### src/rtl/uart_rx_pkg.sv
// Shared types and helpers for the UART receiver frame sequencer.
package uart_rx_pkg;

  typedef enum logic [1:0] {
    IDLE = 2'd0,
    RUN  = 2'd1,
    DONE = 2'd2
  } state_e;

  localparam logic [1:0] FLD_START  = 2'd0;
  localparam logic [1:0] FLD_DATA   = 2'd1;
  localparam logic [1:0] FLD_PARITY = 2'd2;
  localparam logic [1:0] FLD_STOP   = 2'd3;

  function automatic int frame_bits(input int data_bits, input int parity_en, input int stop_bits);
    return 1 + data_bits + parity_en + stop_bits;
  endfunction

  // Index 0 is the start bit; anything past data/parity is a stop bit.
  function automatic logic [1:0] field_of(input int idx, input int data_bits, input int parity_en);
    if (idx == 0) return FLD_START;
    if (idx <= data_bits) return FLD_DATA;
    if ((parity_en != 0) && (idx == data_bits + 1)) return FLD_PARITY;
    return FLD_STOP;
  endfunction

endpackage

### src/rtl/uart_rx_watchdog.sv
// Stalled-frame watchdog: counts enabled cycles, cleared by each baud strobe,
// pulses expire on the TIMEOUT_CYCLES-th consecutive cycle without one.
module uart_rx_watchdog #(
  parameter int  TIMEOUT_CYCLES = 4096,
  localparam int WD_W           = $clog2(TIMEOUT_CYCLES + 1)
) (
  input  logic clk,
  input  logic rst_n,
  input  logic en,
  input  logic clr,
  output logic expire
);

  localparam logic [WD_W-1:0] LAST = WD_W'(TIMEOUT_CYCLES - 1);

  logic [WD_W-1:0] cnt_q, cnt_d;

  always_comb begin
    expire = en && !clr && (cnt_q == LAST);
    cnt_d  = cnt_q + 1'b1;
    if (!en || clr || expire) cnt_d = '0;
  end

  always_ff @(posedge clk or negedge rst_n) begin
    if (!rst_n) cnt_q <= '0;
    else        cnt_q <= cnt_d;
  end

endmodule

### src/rtl/uart_rx_frame_counter.sv
// Bit/frame sequencer for the UART receiver: counts baud strobes across one frame.
// Build option: define UART_RX_FRAME_TIMEOUT_EN to include the stalled-frame watchdog.
module uart_rx_frame_counter
  import uart_rx_pkg::*;
#(
  parameter int  DATA_BITS      = 8,
  parameter int  PARITY_EN      = 1,
  parameter int  STOP_BITS      = 1,
  parameter int  FCNT_W         = 16,
  parameter int  TIMEOUT_CYCLES = 4096,
  localparam int FRAME_BITS     = frame_bits(DATA_BITS, PARITY_EN, STOP_BITS),
  localparam int CNT_W          = $clog2(FRAME_BITS + 1)
) (
  input  logic              clk,
  input  logic              rst_n,
  input  logic              start,
  input  logic              abort,
  input  logic              baud_pulse,
  output logic              busy,
  output logic              bit_strobe,
  output logic [CNT_W-1:0]  bit_idx,
  output logic [1:0]        bit_field,
  output logic              frame_done,
  output logic [FCNT_W-1:0] frame_cnt,
  output logic              timeout
);

  localparam logic [CNT_W-1:0] LAST_IDX = CNT_W'(FRAME_BITS - 1);

  state_e              state_q, state_d;
  logic [CNT_W-1:0]    count_q, count_d;
  logic                busy_q, busy_d;
  logic                bit_strobe_q, bit_strobe_d;
  logic [CNT_W-1:0]    bit_idx_q, bit_idx_d;
  logic [1:0]          bit_field_q, bit_field_d;
  logic                frame_done_q, frame_done_d;
  logic [FCNT_W-1:0]   frame_cnt_q, frame_cnt_d;
  logic                timeout_q, timeout_d;
  logic                wd_expire;

`ifdef UART_RX_FRAME_TIMEOUT_EN
  uart_rx_watchdog #(
    .TIMEOUT_CYCLES(TIMEOUT_CYCLES)
  ) u_watchdog (
    .clk    (clk),
    .rst_n  (rst_n),
    .en     (state_q == RUN),
    .clr    (baud_pulse),
    .expire (wd_expire)
  );
`else
  // Watchdog compiled out: never expires, TIMEOUT_CYCLES has no effect.
  assign wd_expire = 1'b0 & (TIMEOUT_CYCLES > 0);
`endif

  always_comb begin
    state_d      = state_q;
    count_d      = count_q;
    bit_strobe_d = 1'b0;
    bit_idx_d    = bit_idx_q;
    bit_field_d  = bit_field_q;
    frame_done_d = 1'b0;
    frame_cnt_d  = frame_cnt_q;
    timeout_d    = 1'b0;
    case (state_q)
      IDLE: begin
        if (start) begin
          state_d = RUN;
          count_d = '0;
        end
      end
      RUN: begin
        if (abort) begin
          state_d = IDLE;
          count_d = '0;
        end else if (wd_expire) begin
          state_d   = IDLE;
          count_d   = '0;
          timeout_d = 1'b1;
        end else if (baud_pulse) begin
          bit_strobe_d = 1'b1;
          bit_idx_d    = count_q;
          bit_field_d  = field_of(int'(count_q), DATA_BITS, PARITY_EN);
          if (count_q == LAST_IDX) begin
            // Last bit: strobe and frame_done land on the same DONE-entry edge.
            state_d      = DONE;
            count_d      = '0;
            frame_done_d = 1'b1;
            frame_cnt_d  = frame_cnt_q + 1'b1;
          end else begin
            count_d = count_q + 1'b1;
          end
        end
      end
      DONE: begin
        count_d = '0;
        state_d = start ? RUN : IDLE;
      end
      default: begin
        state_d = IDLE;
        count_d = '0;
      end
    endcase
    busy_d = (state_d == RUN);
  end

  always_ff @(posedge clk or negedge rst_n) begin
    if (!rst_n) begin
      state_q      <= IDLE;
      count_q      <= '0;
      busy_q       <= 1'b0;
      bit_strobe_q <= 1'b0;
      bit_idx_q    <= '0;
      bit_field_q  <= 2'd0;
      frame_done_q <= 1'b0;
      frame_cnt_q  <= '0;
      timeout_q    <= 1'b0;
    end else begin
      state_q      <= state_d;
      count_q      <= count_d;
      busy_q       <= busy_d;
      bit_strobe_q <= bit_strobe_d;
      bit_idx_q    <= bit_idx_d;
      bit_field_q  <= bit_field_d;
      frame_done_q <= frame_done_d;
      frame_cnt_q  <= frame_cnt_d;
      timeout_q    <= timeout_d;
    end
  end

  assign busy       = busy_q;
  assign bit_strobe = bit_strobe_q;
  assign bit_idx    = bit_idx_q;
  assign bit_field  = bit_field_q;
  assign frame_done = frame_done_q;
  assign frame_cnt  = frame_cnt_q;
  assign timeout    = timeout_q;

endmodule
### config.mk
export PLATFORM = asap7
export DESIGN_NAME = uart_rx_frame_counter
export DESIGN_NICKNAME = d
export VERILOG_FILES = /design/src/rtl/uart_rx_pkg.sv /design/src/rtl/uart_rx_watchdog.sv /design/src/rtl/uart_rx_frame_counter.sv
export SDC_FILE = /design/constraint.sdc
export NUM_CORES = 1
export LEC_CHECK = 0
export BUFFER_PORTS_ARGS = -buffer_cell BUFx2_ASAP7_75t_R
export CAP_MARGIN = 15
export CORE_ASPECT_RATIO = 1.5
export CORE_UTILIZATION = 60
export CORNER = TC
export DETAILED_ROUTE_END_ITERATION = 8
export PLACE_DENSITY = 0.89
export SLEW_MARGIN = 10
export SYNTH_ARGS = -nofsm -noshare
export SYNTH_HDL_FRONTEND = slang
export SYNTH_SLANG_ARGS = --single-unit
### constraint.sdc
# times in ps, capacitances in fF
create_clock -name clk -period 600 [get_ports clk]
set_clock_uncertainty 15 [all_clocks]
set_input_delay 0 -clock clk [delete_from_list [all_inputs] [get_ports clk]]
set_output_delay 0 -clock clk [all_outputs]
set_load 2 [all_outputs]
# Yosys cells after proc, flatten, opt, wreduce, memory -nomap -nowiden
# Index checks and enable logic that the tools add are counted.
[classes]
n_mux = 39
n_reduce_logical = 5
bitwise_logic = 1
n_addsub = 2
n_lt_le_gt_ge = 1
eq_ne = 7
[ops]
columns = ["op", "n"]
rows = [
  ["$mux 1", 23],
  ["$mux 2", 10],
  ["$add 16x1->16 const B", 1],
  ["$mux 4", 4],
  ["$eq 4x4->1 const B", 2],
  ["$pmux 4 s2", 1],
  ["$pmux 2 s3", 1],
  ["$add 4x1->4 const B", 1],
  ["$eq 2x1->1 const B", 2],
  ["$le 4x4->1 const B", 1],
  ["$logic_not 4->1", 1],
  ["$reduce_and 4->1", 1],
  ["$ne 3x3->1 const B", 1],
  ["$reduce_and 3->1", 1],
  ["$eq 2x2->1 const B", 1],
  ["$logic_not 2->1", 1],
  ["$ne 2x2->1 const B", 1],
  ["$reduce_and 2->1", 1],
  ["$not 1->1", 1],
]
[word_totals]
output_inout_bits = 26
regBits = 31
inputBits = 5
wordCells = 63

# Logic depth before layout (Yosys ltp)
[depth]
depth_word = 17
mapped_depth = 7
depth_no_buf = 5

# Worst setup path before layout
# OpenSTA, ideal clock, no wires.
[synth_timing]
kind = "reg-to-reg"
start = "register, netlist name frame_done"
end = "register frame_cnt_q[13], in the netlist frame_cnt[13]"
path_slack_ps = 330.0
arrival_time_ps = 228.2
period_less_slack_ps = 270.0
path_buffers = 2
path_stages_with_launch = 7
path_cell_list = "DFFASRHQNx1 -> INVx4 -> OR4x1 -> BUFx6f -> BUFx12f -> OR4x1 -> XNOR2x1"
[synth_lines]
columns = ["element", "line", "source"]
rows = [
  ["end signal: assignment", "uart_rx_frame_counter.sv:126", "frame_cnt_q <= frame_cnt_d;"],
  ["end: declaration", "uart_rx_frame_counter.sv:37", "logic [FCNT_W-1:0] frame_cnt_q, frame_cnt_d;"],
]

==> results.toml <==
[run_status]
outcome = "complete, no violations"

[clock_tree]
clockBufferDepth = 2
clk_pin_slew_ps = 28
numCtsBuffers = 5
cts_tree = "done"
clock-sinks = 29
cts_root_buffer = "BUFx2"
htreeDepth = 2
postCtsSetupBuffers = 0
insertion_delay_ps = 50

[finish]
fin_area_sq_um = 28.4
post_route_cells_drive_above_1_share_pct = 29.0
antenna_cells = 0
fin_nets = 225
syn2layout_area_growth_pct = 25.3

[yosys]
yosysTopAreaCell = "DFFASRHQNx1"
synthCells = 152
syn_area_sq_um = 22.7
synth_seq_area_share_pct = 48.4
synth-async-reset-ratio_pct = 100
synth_cell_types = 30
syn_avg_cell_area_sq_um = 0.149
synth_area_leaders = "DFFASRHQNx1 (48%), XNOR2x1 (10%), OR4x1 (6.3%)"
synthMostInstantiatedCell = "INVx1"
synth_flop_cell = "DFFASRHQNx1"
netlist.area_leader.share_pct = 48.4
ys_top_cells_by_count = "INVx1 (31), DFFASRHQNx1 (29), OR4x1 (14)"
ys_ff_latch = 29
yosysWarnings = 1

[power]
pwr-share-comb_pct = 21.9
ir_worst_vdd_mv = 2.01
p_int_uw = 86.1
p_sw_share_pct = 31.1
power.density_cell_area_mw_per_mm2 = 4390
seqPwrFrac_pct = 41.1
p_clk_share_pct = 36.9
power.switching_uw = 38.8
p_leak_uw = 0.0184

[drt]
drtPass1Iterations = 2
routed_wl_um = 387
viasPerCell = 5.76
vias = 1584
first_iter_violations = 43
drc = 0
antenna_left = 0
wire_per_inst_um = 1.41

[floorplan]
pin_count = 31
fp-row-count = 27
dieWidth_um = 7.02
initial_utilization_pct = 62.7
die_area_sq_um = 66.9
core_sq_um = 36.2
die_h_um = 9.53

[timing]
setup_viol = 0
finalCritPeriodShare_pct = 60.1
period_minus_slack_ps = 361
drv_slew = 0
slew_headroom_pct = 55.7
tightest_slew_ps = 142
finalHoldViolCount = 0
rsz0062_at_grt = "false"
setup_tns_ps = 0
fmax_ghz = 2.77

[global_route]
grt_pass1_vias = 1526
grt_start_max_net_pins = 30
grt-ovfl-total = 0
track_usage_pct = 7.92
grt_pass1_wl_um = 674

[critical_path]
max_stage_delay_ps = 93
cp_top_family = "simple AND/OR/NAND/NOR gates"
critical-path-slowest-cell = "DFFASRHQNx1"
arrival_ps = 380
crit_fanout = 19
crit_type = "flop to flop"
path_cells = "INVx4 > OR4x1 > INVx1 > AND3x1 > AO21x1"
path_buf_inv = 2
cp-end-kind = "flop"
crit_required_ps = 619
start_kind = "flop"

[min_path]
hold_path.class = "input port to flop"

[placement]
dp_hpwl_um = 289
port-buffer-count = 29
gp_congestion = 0.542
place_area_sq_um = 26.7

[flow_run]
drv_cap = 0
-- registers in the layout, summed over array words and instances, names as in the netlist --
signal	flops
frame_done	1
bit_idx	4
frame_cnt	16
busy	1
bit_strobe	1
bit_field	2
count_q	4
-- worst reg2reg max path: stages (launching register included) --
cell         delay [ps]
DFFASRHQNx1          93
INVx4                14
OR4x1                84
INVx1                86
AND3x1               37
AO21x1               16
-- timing repair --
action | in CTS | in global routing
hold buffers | 12 | 0
hold endpoints to repair | 34 | 0
endpoints found under the setup margin | 0 | 0
gates resized for setup | 0 | 0
-- metrics by stage --
stage	total power (uW)	worst slack, ps	utilization, %	std cells	hold WS [ps]
global route	129	227	78.5	275	2.57
floorplan	71.5	330	-	180	-36.2
detailed placement	79.0	252	73.6	255	9.75
CTS	126	245	78.5	275	1.30
global placement	78.2	259	73.6	255	9.55
finish	125	239	78.5	275	3.83
-- power by group through the flow --
stage | registers (uW) | clock network [uW] | logic [uW]
finish | 51.4 | 46.1 | 27.4
global route | 51.8 | 48.1 | 29.1
CTS | 51.4 | 46.7 | 27.7
detailed placement | 52.7 | 0 | 26.3
global placement | 52.5 | 0 | 25.7
floorplan | 51.4 | 0 | 20.2
-- cells by family after synthesis --
kind of cell | share of synthesized area, %
buffers and inverters | 10.9
AND/OR/NAND/NOR | 21.1
flip-flops | 48.4
AO/OA/AOI/OAI | 6.42
other | 0.385
XOR/XNOR | 12.8
-- final cells by class --
cell class	count	area, sq um
clock buffer	8	0.919
fill	198	7.77
inverter	33	1.50
multi-input combinational	80	9.16
sequential	29	11.0
tap	54	1.57
tie	30	1.31
timing repair buffer	41	2.99
-- worst paths after layout --
path | start | endpoint | slack (ps) | cells after the start
setup / recovery | frame_done$_DFF_PN0_ | count_q[1]$_DFFE_PN0P_ | 239 | 5
hold / removal | baud_pulse | count_q[3]$_DFFE_PN0P_ | 4 | 4
setup reg to reg | frame_done$_DFF_PN0_ | count_q[1]$_DFFE_PN0P_ | 239 | 5
hold reg to reg | bit_field[1]$_DFFE_PN0P_ | bit_field[1]$_DFFE_PN0P_ | 41 | 1
max in group asynchronous | rst_n | frame_cnt[2]$_DFFE_PN0P_ | 528 | 5
min in group asynchronous | rst_n | bit_field[1]$_DFFE_PN0P_ | 13 | 5
-- metal layers --
layer	wire (um)	track usage, %	vias to the layer above
M2	116	14.7	867
M7	0	0	-
M3	219	17.1	107
M5	20	3.92	0
M6	0	0	0
M1	-	-	585
M4	31	3.04	25
-- cell usage in the layout (no fill, tap or decap), types with 2 or more instances in the layout --
cell type	instances
OR3x1	12
OR5x1	3
AND3x1	5
XNOR2x1	13
AND4x1	2
BUFx8	2
XNOR2x2	4
OAI21x1	2
OA21x2	5
NOR2x1	2
BUFx2	46
AND5x1	3
DFFASRHQNx1	29
OR4x1	14
NAND2x1	4
INVx1	31
AO21x1	4
TIEHIx1	29
Note: power is estimated with default switching activity, not from simulation.
